File: src/rtl/vslc_pkg.sv
// Shared decode and state definitions for the VSLC executor and scan sequencer.
// Latency: n/a (constants and a pure decode function).
// Backpressure: n/a.
package vslc_pkg;

  // Sequencer FSM encoding.
  typedef logic [2:0] seq_state_t;
  localparam seq_state_t ST_IDLE  = 3'd0;
  localparam seq_state_t ST_SNAP  = 3'd1;
  localparam seq_state_t ST_FETCH = 3'd2;
  localparam seq_state_t ST_ISSUE = 3'd3;
  localparam seq_state_t ST_PARAM = 3'd4;
  localparam seq_state_t ST_END   = 3'd5;
  localparam seq_state_t ST_FAULT = 3'd6;

  // Set-parameter opcodes carry one trailing parameter byte.
  localparam logic [7:0] OPC_SPARAM_MASK = 8'hF0;
  localparam logic [7:0] OPC_SPARAM      = 8'hE0;

  // Opcode classes (upper nibble), shared with the executor decoder.
  localparam logic [3:0] OPC_CLS_LOGIC  = 4'h0;
  localparam logic [3:0] OPC_CLS_TIMER  = 4'h4;
  localparam logic [3:0] OPC_CLS_SERVO  = 4'h9;
  localparam logic [3:0] OPC_CLS_SPARAM = 4'hE;

  function automatic logic is_sparam(input logic [7:0] opc);
    return (opc & OPC_SPARAM_MASK) == OPC_SPARAM;
  endfunction

endpackage

File: src/rtl/vslc_prefetch_fifo.sv
// Two-entry byte FIFO holding prefetched program bytes; entry 0 is the head.
// Latency: a pushed byte is visible on head the cycle after the push.
// Backpressure: push ignored when full (unless popping), pop ignored when empty.
module vslc_prefetch_fifo (
  input  logic       clk,
  input  logic       rst_n,
  input  logic       push,
  input  logic [7:0] push_data,
  input  logic       pop,
  output logic [7:0] head,
  output logic [1:0] count,
  output logic       full,
  output logic       empty
);

  logic [7:0] ent0;
  logic [7:0] ent1;

  assign head  = ent0;
  assign full  = (count == 2'd2);
  assign empty = (count == 2'd0);

  // Shift-style storage: popping moves entry 1 to the head.
  always_ff @(posedge clk) begin
    if (!rst_n) begin
      ent0  <= 8'h00;
      ent1  <= 8'h00;
      count <= 2'd0;
    end else begin
      if (push && pop && !empty) begin
        if (count == 2'd2) begin
          ent0 <= ent1;
          ent1 <= push_data;
        end else begin
          ent0 <= push_data;
        end
      end else if (push && !full) begin
        if (empty) ent0 <= push_data;
        else       ent1 <= push_data;
        count <= count + 2'd1;
      end else if (pop && !empty) begin
        ent0  <= ent1;
        count <= count - 2'd1;
      end
    end
  end

endmodule

File: src/rtl/vslc_scan_sequencer.sv
// PLC scan scheduler: snapshots inputs, prefetches the program and strobes opcodes to the executor.
// Latency: at most one opcode strobe every 2 cycles; set-parameter bytes follow their opcode directly.
// Backpressure: memory side stalls while the prefetch FIFO is full; a stalled read faults after MEM_TIMEOUT.
module vslc_scan_sequencer
  import vslc_pkg::*;
#(
  parameter int ADDR_W      = 8,
  parameter int MEM_TIMEOUT = 255,
  parameter int SYNC_STAGES = 2
) (
  input  logic              clk,
  input  logic              rst_n,
  input  logic              run,
  input  logic [ADDR_W-1:0] prog_len,
  output logic              mem_req,
  output logic [ADDR_W-1:0] mem_addr,
  input  logic              mem_valid,
  input  logic [7:0]        mem_data,
  output logic [7:0]        instr,
  output logic              instr_ready,
  input  logic [7:0]        ui_in,
  output logic [7:0]        ui_scan,
  output logic [7:0]        ui_scan_prev,
  output logic [15:0]       counter,
  output logic              scan_done,
  output logic              busy,
  output logic              fault
);

  localparam int TO_W = $clog2(MEM_TIMEOUT + 1);

  seq_state_t        state;
  logic [ADDR_W-1:0] pc;
  logic [ADDR_W-1:0] len;
  logic [ADDR_W-1:0] fetch_addr;
  logic [TO_W-1:0]   wait_cnt;
  logic [7:0]        sync_q [SYNC_STAGES];

  logic       fifo_push;
  logic       fifo_pop;
  logic [7:0] fifo_head;
  logic [1:0] fifo_count;
  logic       fifo_full;
  logic       fifo_empty;

  logic prog_done;
  logic head_sparam;
  logic last_byte;
  logic timeout;
  logic go_fault;
  logic go_issue;

  assign mem_req     = (state == ST_FETCH) && !fifo_full && (fetch_addr < len);
  assign mem_addr    = fetch_addr;
  assign fifo_push   = mem_req && mem_valid;
  assign instr_ready = (state == ST_ISSUE);
  assign scan_done   = (state == ST_END);
  assign fault       = (state == ST_FAULT);
  assign busy        = (state != ST_IDLE) && (state != ST_FAULT);

  // Issue decision in FETCH: an opcode only leaves once everything it needs is buffered.
  assign prog_done   = (pc == len);
  assign head_sparam = is_sparam(fifo_head);
  assign last_byte   = (pc == len - ADDR_W'(1));
  assign timeout     = mem_req && !mem_valid && (wait_cnt == TO_W'(MEM_TIMEOUT - 1));
  assign go_fault    = timeout || (!prog_done && !fifo_empty && head_sparam && last_byte);
  assign go_issue    = !prog_done && !fifo_empty && (!head_sparam || fifo_count == 2'd2);
  assign fifo_pop    = ((state == ST_FETCH) && !go_fault && go_issue) ||
                       ((state == ST_ISSUE) && is_sparam(instr));

  vslc_prefetch_fifo u_fifo (
    .clk       (clk),
    .rst_n     (rst_n),
    .push      (fifo_push),
    .push_data (mem_data),
    .pop       (fifo_pop),
    .head      (fifo_head),
    .count     (fifo_count),
    .full      (fifo_full),
    .empty     (fifo_empty)
  );

  // Free-running divider base for the executor, independent of scan state.
  always_ff @(posedge clk) begin
    if (!rst_n) counter <= 16'h0000;
    else        counter <= counter + 16'h0001;
  end

  // Input synchroniser chain for the asynchronous ui_in pins.
  always_ff @(posedge clk) begin
    if (!rst_n) begin
      for (int i = 0; i < SYNC_STAGES; i++) sync_q[i] <= 8'h00;
    end else begin
      sync_q[0] <= ui_in;
      for (int i = 1; i < SYNC_STAGES; i++) sync_q[i] <= sync_q[i-1];
    end
  end

  // Scan FSM, fetch address and stalled-read watchdog.
  always_ff @(posedge clk) begin
    if (!rst_n) begin
      state        <= ST_IDLE;
      pc           <= '0;
      len          <= '0;
      fetch_addr   <= '0;
      wait_cnt     <= '0;
      instr        <= 8'h00;
      ui_scan      <= 8'h00;
      ui_scan_prev <= 8'h00;
    end else begin
      if (mem_req && !mem_valid) wait_cnt <= wait_cnt + TO_W'(1);
      else                       wait_cnt <= '0;
      if (fifo_push) fetch_addr <= fetch_addr + ADDR_W'(1);

      case (state)
        ST_IDLE: if (run) state <= ST_SNAP;
        ST_SNAP: begin
          ui_scan_prev <= ui_scan;
          ui_scan      <= sync_q[SYNC_STAGES-1];
          pc           <= '0;
          len          <= prog_len;
          fetch_addr   <= '0;
          state        <= ST_FETCH;
        end
        ST_FETCH: begin
          if (go_fault) begin
            state <= ST_FAULT;
          end else if (prog_done) begin
            state <= ST_END;
          end else if (go_issue) begin
            instr <= fifo_head;
            pc    <= pc + ADDR_W'(1);
            state <= ST_ISSUE;
          end
        end
        ST_ISSUE: begin
          if (is_sparam(instr)) begin
            instr <= fifo_head;
            pc    <= pc + ADDR_W'(1);
            state <= ST_PARAM;
          end else begin
            state <= ST_FETCH;
          end
        end
        ST_PARAM: state <= ST_FETCH;
        ST_END:   state <= run ? ST_SNAP : ST_IDLE;
        ST_FAULT: state <= ST_FAULT;
        default:  state <= ST_FAULT;
      endcase
    end
  end

endmodule

File: config.mk
export PLATFORM = ihp-sg13g2
export DESIGN_NAME = vslc_scan_sequencer
export DESIGN_NICKNAME = d
export VERILOG_FILES = /design/src/rtl/vslc_pkg.sv /design/src/rtl/vslc_prefetch_fifo.sv /design/src/rtl/vslc_scan_sequencer.sv
export SDC_FILE = /design/constraint.sdc
export NUM_CORES = 1
export LEC_CHECK = 0
export ABC_AREA = 1
export BUFFER_PORTS_ARGS = -buffer_cell sg13g2_buf_2
export CAP_MARGIN = 20
export CORE_ASPECT_RATIO = 1.2
export CORE_MARGIN = 35
export CORE_UTILIZATION = 50
export CTS_CLUSTER_SIZE = 6
export DETAILED_ROUTE_END_ITERATION = 8
export PLACE_DENSITY_LB_ADDON = 0.3
export SLEW_MARGIN = 5
export SYNTH_ARGS = -nofsm -noshare
export SYNTH_HDL_FRONTEND = slang
export SYNTH_SLANG_ARGS = --single-unit
File: constraint.sdc
create_clock -name clk -period 1.92 [get_ports clk]
set_input_delay 0.192 -clock clk [delete_from_list [all_inputs] [get_ports clk]]
set_output_delay 0.192 -clock clk [all_outputs]
set_load 0.02 [all_outputs]
==> results of run 1 <==
==> cell usage in the layout, fill, tap and decap left out, types with 16 or more instances in the layout <==
cell      Yosys  final
nor3_1       48     48
nor2_1       83     80
dfrbpq_1    109    105
buf_16        0     16
buf_2         4     86
a21oi_1      51     51
tiehi         1    109
o21ai_1      46     46
inv_1        82     84
nor2b_1      23     23
nand2_1      75     75
buf_1        18     36
==> state kept, by name (all words and copies together) (netlist names) <==
signal        cells
ui_scan           8
instr             8
sync_q           16
pc                8
state             3
u_fifo.count      2
wait_cnt          8
ui_scan_prev      8
u_fifo.ent1       8
len               8
counter          16
mem_addr          8
u_fifo.head       8
==> Yosys cell counts (5+ instances only) <==
library cell	number
dfrbpq_1	109
nor2_1	83
inv_1	82
nand2_1	75
a21oi_1	51
nor3_1	48
o21ai_1	46
nor2b_1	23
buf_1	18
nand3_1	8
nand2_2	7
inv_2	6
xnor2_1	6
a22oi_1	5
nand4_1	5
==> cell type report <==
cell class,instances,area [um2]
Clock buffer,17,749
Fill cell,894,6100
Multi-Input combinational cell,385,3380
Inverter,89,503
Clock inverter,3,16.3
Timing Repair Buffer,122,1040
Sequential cell,109,5350
Tie cell,109,791
==> tightest hold or removal path: stages <==
cell and delay [ps]:
buf_2 60, nand2_1 30, inv_1 20
==> cell families after synthesis <==
group	synth area share, %
flops	56.9
buf+inv	7.36
other cells	0.0773
simple gates	24.0
compound gates	10.1
xor+xnor	1.55
==> where the power goes <==
group / switching (mW) / internal, mW
combinational: 0.814 / 0.470
sequential: 0.130 / 3.46
clock: 0.620 / 1.25
total: 1.56 / 5.18
==> routing by layer <==
metal | part of all wire [%] | global-route usage [%] | up-vias
Metal1 | - | - | 2371
Metal2 | 59 | 15.6 | 1867
Metal3 | 37 | 7.88 | 106
Metal4 | 3.3 | 0.0808 | 0
Metal5 | 0 | 0 | -
==> timing repair <==
item                       4_1_cts  5_1_grt
setup endpoints to repair        0       32
gates resized for setup          0       15
setup buffers                    0       10
==> path summary, 6_finish.rpt <==
path                            slack (ps)  cells after the start            to
worst min register to register         250                      2  sync_q[1][2]
worst max register to register         150                     15         pc[6]
worst min-delay path                    40                      3  sync_q[0][3]
worst max-delay path                   150                     15         pc[6]
==> flow_summary.toml, run 1 <==
[layout]
nets = 861
final_area_um2 = 11800
num_antenna_cells = 0
finalNonFillerCells = 834
drive_gt1_share_pct = 16.2
fin_util_pct = 66.0
area_growth_pct = 26.0

[sta]
worstMarginPinSlew_ps = 207
hold_viol_final = 0
fin_tns_setup_ps = 0
setup_ws_ps = 151
final_max_slew_viol_count = 0
min_period_ps = 1770
fin_skew_ps = 6.42
drv_fanout = 1
post-route-period-util_pct = 92.1
max_slew_margin_pct = 91.7
hold_ws_ps = 42.7
setup_viol = 0
fmax_mhz = 565

[place]
gp_congestion = 0.526
dpl_worst_slack_ps = 80.0
placed_area_um2 = 10900
hpwl_um = 14700
dp_cells = 804
port_buffers = 80

[critical_path]
crit_top_cell = "nand2_1"
crit_path_max_fanout = 6
end_kind = "register"
path_class = "register to register"
critPathMaxStageDelay_ps = 200
crit_buf_inv = 3
cp_slowest_cell = "dfrbpq_1"
worstSetupStartpointType = "register"
critical_path_arrival_ps = 1940
r2r-start = "len[6]"
crit_required_ps = 2090
path_cells = "inv_1 > nand2_1 > nand2_1 > nor4_1 > nand3b_1 > nand2_1 > nor2_1 > nand3_1 > nand3_1 > nand2_1 > nand3_1 > buf_2 > buf_1 > nor3_1 > nor3_1"
cpLargestDelayFamily = "simple AND/OR/NAND/NOR gates"
critPathLaunch = "len[6]"

[clocking]
cts-root-buf = "buf_8"
clock_sinks = 109
clk_path_buf_depth = 2
clk_latency_ps = 300
cts_tree = "done"
cts_htree_levels = 4
hold_buffers = 0
clk_pin_slew_ps = 30
cts_buffers = 17

[route]
routed_wl_um = 18100
avgRoutedWirePerCell_um = 21.8
wl_metal3_um = 6790
drc = 0
via_per_inst = 5.21
firstDrtPassIters = 4
antenna_left = 0
dr_wl_metal4_um = 605
vias = 4344
drt_iter0_drc = 230
wl_metal2_um = 10700

[grt]
antenna_found_initial = 0
grt_start_max_net_pins = 17
grt_pass1_wl_um = 28100
track_usage_pct = 5.68
globalRouteOverflowTotal = 0
grt_pass1_vias = 4336

[synthesis]
yosysTopAreaCell = "dfrbpq_1"
synth_cells = 607
syn_area_um2 = 9390
synth_seq_cells = 109
seq_area_frac_synth_pct = 56.9
synth_cell_types = 28
synth_top_area_share_pct = 56.9
ys.flop_type = "dfrbpq_1"
yosysWarnings = 1
synth_area_per_cell_um2 = 15.5
synth_area_leaders = "dfrbpq_1 (57%), nor2_1 (6.4%), nand2_1 (5.8%)"

[power]
irDropWorstVdd_mv = 14.7
p_total_mw = 6.74
powerDensity_nw_per_um2 = 570
power_leakage_nw = 441

[floorplan]
rows = 38
initial_core_util_pct = 52.4
core_um2 = 17900
taps = 0
die_w_um = 195
dieArea_um2 = 42900
ioPinCount = 81
die_height_um = 220

[run]
maxCapViolCount = 0

[hold_path]
min-delay-start = "ui_in[3]"
min_path_type = "primary input to register"

[outcome]
violations = "fanout limit"
status = "finished with violations"
(Power assumes the default switching activity.)
==> run 2: changes to the inputs <==
CORE_UTILIZATION = 55   (was 50)
PLACE_DENSITY = 0.79   (was not set)
PLACE_DENSITY_LB_ADDON = not set   (was 0.3)
SYNTH_HIERARCHICAL = 1   (was not set)
==> flow_summary.toml, run 2 <==
[grt]
grt_start_max_net_pins = 17
globalRouteOverflowTotal = 0
antenna_found_initial = 0
grt_pass1_vias = 4596
grt_pass1_wl_um = 29500
track_usage_pct = 6.04

[synthesis]
synth_cells = 683
yosysTopAreaCell = "dfrbpq_1"
synth_top_area_share_pct = 53.2
synth_cell_types = 33
synth_seq_cells = 109
yosysWarnings = 4
seq_area_frac_synth_pct = 53.2
synth_most_common_cell = "dfrbpq_1"
ys.flop_type = "dfrbpq_1"
syn_area_um2 = 10000
synth_common_cells = "dfrbpq_1 (109), nand2_1 (103), nor2_1 (101)"
synth_area_leaders = "dfrbpq_1 (53%), nand2_1 (7.4%), nor2_1 (7.3%)"
synth_area_per_cell_um2 = 14.7

[critical_path]
crit_path_max_fanout = 7
critical_path_arrival_ps = 1930
cp_slowest_cell = "dfrbpq_1"
path_cells = "nor2_2 > nand2_2 > nor3_2 > nor2_1 > nor3_1 > nand2_1 > nor2_1 > nand2_2 > nand4_1 > nand2_2 > inv_1 > nand3_1 > buf_4 > nand3_1 > nand2_1 > nor2_1"
worstSetupStartpointType = "register"
path_class = "register to register"
critPathMaxStageDelay_ps = 220
crit_required_ps = 2090
end_kind = "register"
r2r_slack_ps = 150

[route]
drt_iter0_drc = 263
via_per_inst = 5.20
drc = 0
routed_wl_um = 19100
vias = 4711
antenna_left = 0
firstDrtPassIters = 4
avgRoutedWirePerCell_um = 21.1

[layout]
num_antenna_cells = 0
n_fill_cell = 862
area_growth_pct = 23.3
layout.cells.most_common = "tiehi"
multi_input_area_um2 = 3860
seq_area_um2 = 5340
final_cell_mix = "tiehi (109), dfrbpq_1 (107), nand2_1 (102)"
drive_gt1_share_pct = 16.6
nets = 933
final_area_um2 = 12400
reg_top3 = "counter (16), sync_q (16)"

[place]
dpl_worst_slack_ps = 58.5
placed_area_um2 = 11600
hpwl_um = 15400
port_buffers = 80
gp_congestion = 0.527

[sta]
max_slew_margin_pct = 88.9
hold_ws_ps = 43.6
setup_viol = 0
drv_fanout = 1
post-route-period-util_pct = 92.1
fin_skew_ps = 9.77
final_max_slew_viol_count = 0
fmax_mhz = 566
min_period_ps = 1770
worstMarginPinSlew_ps = 277
setup_ws_ps = 152
hold_viol_final = 0

[floorplan]
rows = 38
core_um2 = 17700
die_w_um = 193
initial_core_util_pct = 56.9
taps = 0
ioPinCount = 81
dieArea_um2 = 42200
die_height_um = 218

[clocking]
clk_latency_ps = 300
cts_tree = "done"
clk_path_buf_depth = 2
cts_buffers = 17
cts_htree_levels = 4
clk_pin_slew_ps = 30
cts-root-buf = "buf_8"
clock_sinks = 109

[power]
irDropWorstVdd_mv = 21.3
p_total_mw = 7.00
power_leakage_nw = 398
powerDensity_nw_per_um2 = 565

[outcome]
status = "finished with violations"
violations = "fanout limit"

[hold_path]
min_path_type = "primary input to register"

[run]
maxCapViolCount = 0
run 2: changes by cell type in the layout (fill, tap and decap cells not counted), moves of 8 or more:
cell     before  now
nand2_2       7   19
nand2_1      75  102
nor2_1       80  100
inv_1        84   99
nor3_1       48   35
nand3_1       8   35
a21oi_1      51   43
run 2: path summary, 6_finish.rpt:
kind	start	endpoint	depth (start not counted)
worst max-delay path	len[1]	u_fifo/ent1[0]	16
worst min-delay path	ui_in[0]	sync_q[0][0]	3
worst max register to register	len[1]	u_fifo/ent1[0]	16
worst min register to register	sync_q[0][5]	sync_q[1][5]	2
run 2: kinds of logic (layout without fill, tap and decap cells):
kind of cell	Yosys count	count (layout)	synth area share (%)
other cells	2	109	0.145
buf+inv	127	243	8.27
xor+xnor	9	9	1.30
compound gates	93	93	8.54
flops	109	109	53.2
simple gates	343	343	28.6
run 2: where the power goes:
| part | internal (mW) | total [mW] | switching [mW] |
|---|---|---|---|
| Combinational | 0.545 | 1.43 | 0.889 |
| Sequential | 3.53 | 3.68 | 0.157 |
| Clock | 1.25 | 1.88 | 0.629 |
run 2: layout make-up:
| type | count | area share (%) |
|---|---|---|
| multi-input combinational | 445 | 31.2 |
| inverter | 104 | 4.83 |
| timing repair buffer | 119 | 8.25 |
| clock buffer | 17 | 6.05 |
| sequential | 109 | 43.1 |
| tie | 109 | 6.39 |
| clock inverter | 3 | 0.132 |
run 2: timing repair:
item / CTS / global route
setup buffers: 0 / 6
gates resized for setup: 0 / 5
hold buffers: 0 / 0
setup endpoints to repair: 0 / 18
run 2: per-stage QoR:
stage	util, %	cells	TNS, ps
floorplan	-	790	0
global placement	65.5	880	0
detailed placement	65.5	880	0
CTS	69.8	900	0
global route	70.2	906	-49.0
finish	70.2	906	0
run 2: worst max-delay path: cells and delay by family (launching register included):
family | cells | cell delay [ps]
buffers and inverters | 2 | 210
DFF | 1 | 220
and+or+nand+nor | 14 | 1230
run 2: metal layers:
layer   vias up  GRT usage [%]  wire, um
Metal3       92           8.62      7330
Metal5        -              0         0
Metal2     2040           16.2     11300
Metal1     2579              -         -
Metal4        0              0       486
==> run 3: changes to the inputs <==
HOLD_SLACK_MARGIN = 0.06   (was not set)
clock period = 2.2 ns   (was 1.92 ns; I/O delays follow)
==> flow_summary.toml, run 3 (synthesis gave the netlist of run 2 again) <==
[outcome]
status = "finished with violations"
violations = "fanout limit"

[sta]
max_slew_margin_pct = 89.2
final_max_slew_viol_count = 0
fin_skew_ps = 3.90
min_period_ps = 1960
fin_tns_setup_ps = 0
drv_fanout = 1
worstMarginPinSlew_ps = 272
rsz0062_at_grt = "no"
hold_viol_final = 0
fmax_mhz = 509
setup_viol = 0
post-route-period-util_pct = 89.2
setup_ws_ps = 237

[layout]
drive_gt1_share_pct = 15.7
reg_top3 = "counter (16), sync_q (16)"
num_antenna_cells = 0
final_cell_mix = "dfrbpq_1 (109), tiehi (109), nand2_1 (103)"
n_fill_cell = 846
area_growth_pct = 24.2
nets = 938

[critical_path]
critical_path_arrival_ps = 2140
crit_required_ps = 2380
r2r-start = "len[3]"
path_class = "register to register"
worstSetupStartpointType = "register"
critPathLaunch = "len[3]"
crit_path_max_fanout = 7
end_kind = "register"

[place]
hpwl_um = 15800
gp_congestion = 0.523
port_buffers = 80
dpl_worst_slack_ps = 234

[clocking]
clk_pin_slew_ps = 30
ctsResizeCount = 0
cts_tree = "done"
cts-root-buf = "buf_8"
clock_sinks = 109
clk_latency_ps = 300
clk_path_buf_depth = 2
cts_htree_levels = 4
cts_buffers = 17

[route]
routed_wl_um = 19600
vias = 4753
firstDrtPassIters = 4
via_per_inst = 5.22
drc = 0
avgRoutedWirePerCell_um = 21.5
wl_metal2_um = 11700
wl_metal3_um = 7280
dr_wl_metal4_um = 623
antenna_left = 0
drt_iter0_drc = 275

[grt]
track_usage_pct = 6.24
grt_start_max_net_pins = 17
grt_pass1_vias = 4693
antenna_found_initial = 0
grt_pass1_wl_um = 30300
globalRouteOverflowTotal = 0

[hold_path]
min_path_type = "primary input to register"
min-delay-start = "mem_data[4]"

[floorplan]
initial_core_util_pct = 56.9
dieArea_um2 = 42200
core_um2 = 17700
ioPinCount = 81
die_w_um = 193
die_height_um = 218
rows = 38
taps = 0

[power]
powerDensity_nw_per_um2 = 489
power_leakage_nw = 394
irDropWorstVdd_mv = 23.9
p_total_mw = 6.10

[run]
maxCapViolCount = 0
[run 3: power by group]
group	total (mW)	internal [mW]	switching [mW]
Clock	1.64	1.09	0.547
Combinational	1.24	0.471	0.768
Sequential	3.22	3.08	0.140
Total	6.10	4.64	1.46
[run 3: metal layers]
| layer | global-route usage, % | vias up | part of all wire [%] |
|---|---|---|---|
| Metal1 | - | 2591 | - |
| Metal3 | 8.47 | 131 | 37 |
| Metal2 | 17.3 | 2031 | 60 |
| Metal4 | 0.0409 | 0 | 3.2 |
| Metal5 | 0 | - | 0 |
[run 3: what timing repair did]
action	4_1_cts	5_1_grt
setup endpoints to repair	0	8
setup buffers	0	3
endpoints found under the hold margin	8	0
hold buffers	8	0
[run 3: path summary, 6_finish.rpt]
path / endpoint / slack [ps] / cells past startpoint
worst max-delay path: u_fifo/ent1[7] / 240 / 16
worst min-delay path: u_fifo/ent1[4] / 120 / 3
worst max register to register: u_fifo/ent1[7] / 240 / 16
worst min register to register: sync_q[1][5] / 250 / 2
[run 3: per-stage QoR]
stage	cells	utilization [%]	area, um2	hold WS [ps]
final	911	70.7	12500	116
after global routing	911	70.7	12500	102
after CTS	908	70.5	12400	104
after detailed placement	880	65.5	11600	248
after global placement	880	65.5	11600	247
after floorplan	790	-	10800	241
[run 3: final cells by class]
| type | instances | area [um2] | share of cell area, % |
|---|---|---|---|
| Clock buffer | 17 | 749 | 6.01 |
| Clock inverter | 3 | 16.3 | 0.131 |
| Inverter | 104 | 599 | 4.80 |
| Multi-Input combinational cell | 445 | 3860 | 30.9 |
| Sequential cell | 109 | 5340 | 42.8 |
| Tie cell | 109 | 791 | 6.34 |
| Timing Repair Buffer | 124 | 1120 | 9.02 |
[run 3: critical path, stage by stage (launching register included)]
cell and delay, ps:
dfrbpq_1 240, xnor2_1 170, nand2_2 80, nor2_1 90, nand4_1 220, nand2b_1 110
nor2_1 60, nand2_2 50, nand4_1 130, nand2_1 70, buf_1 110, inv_1 60
nand3_1 90, buf_1 170, nand3_1 110, nand2_1 50, nor2_1 40
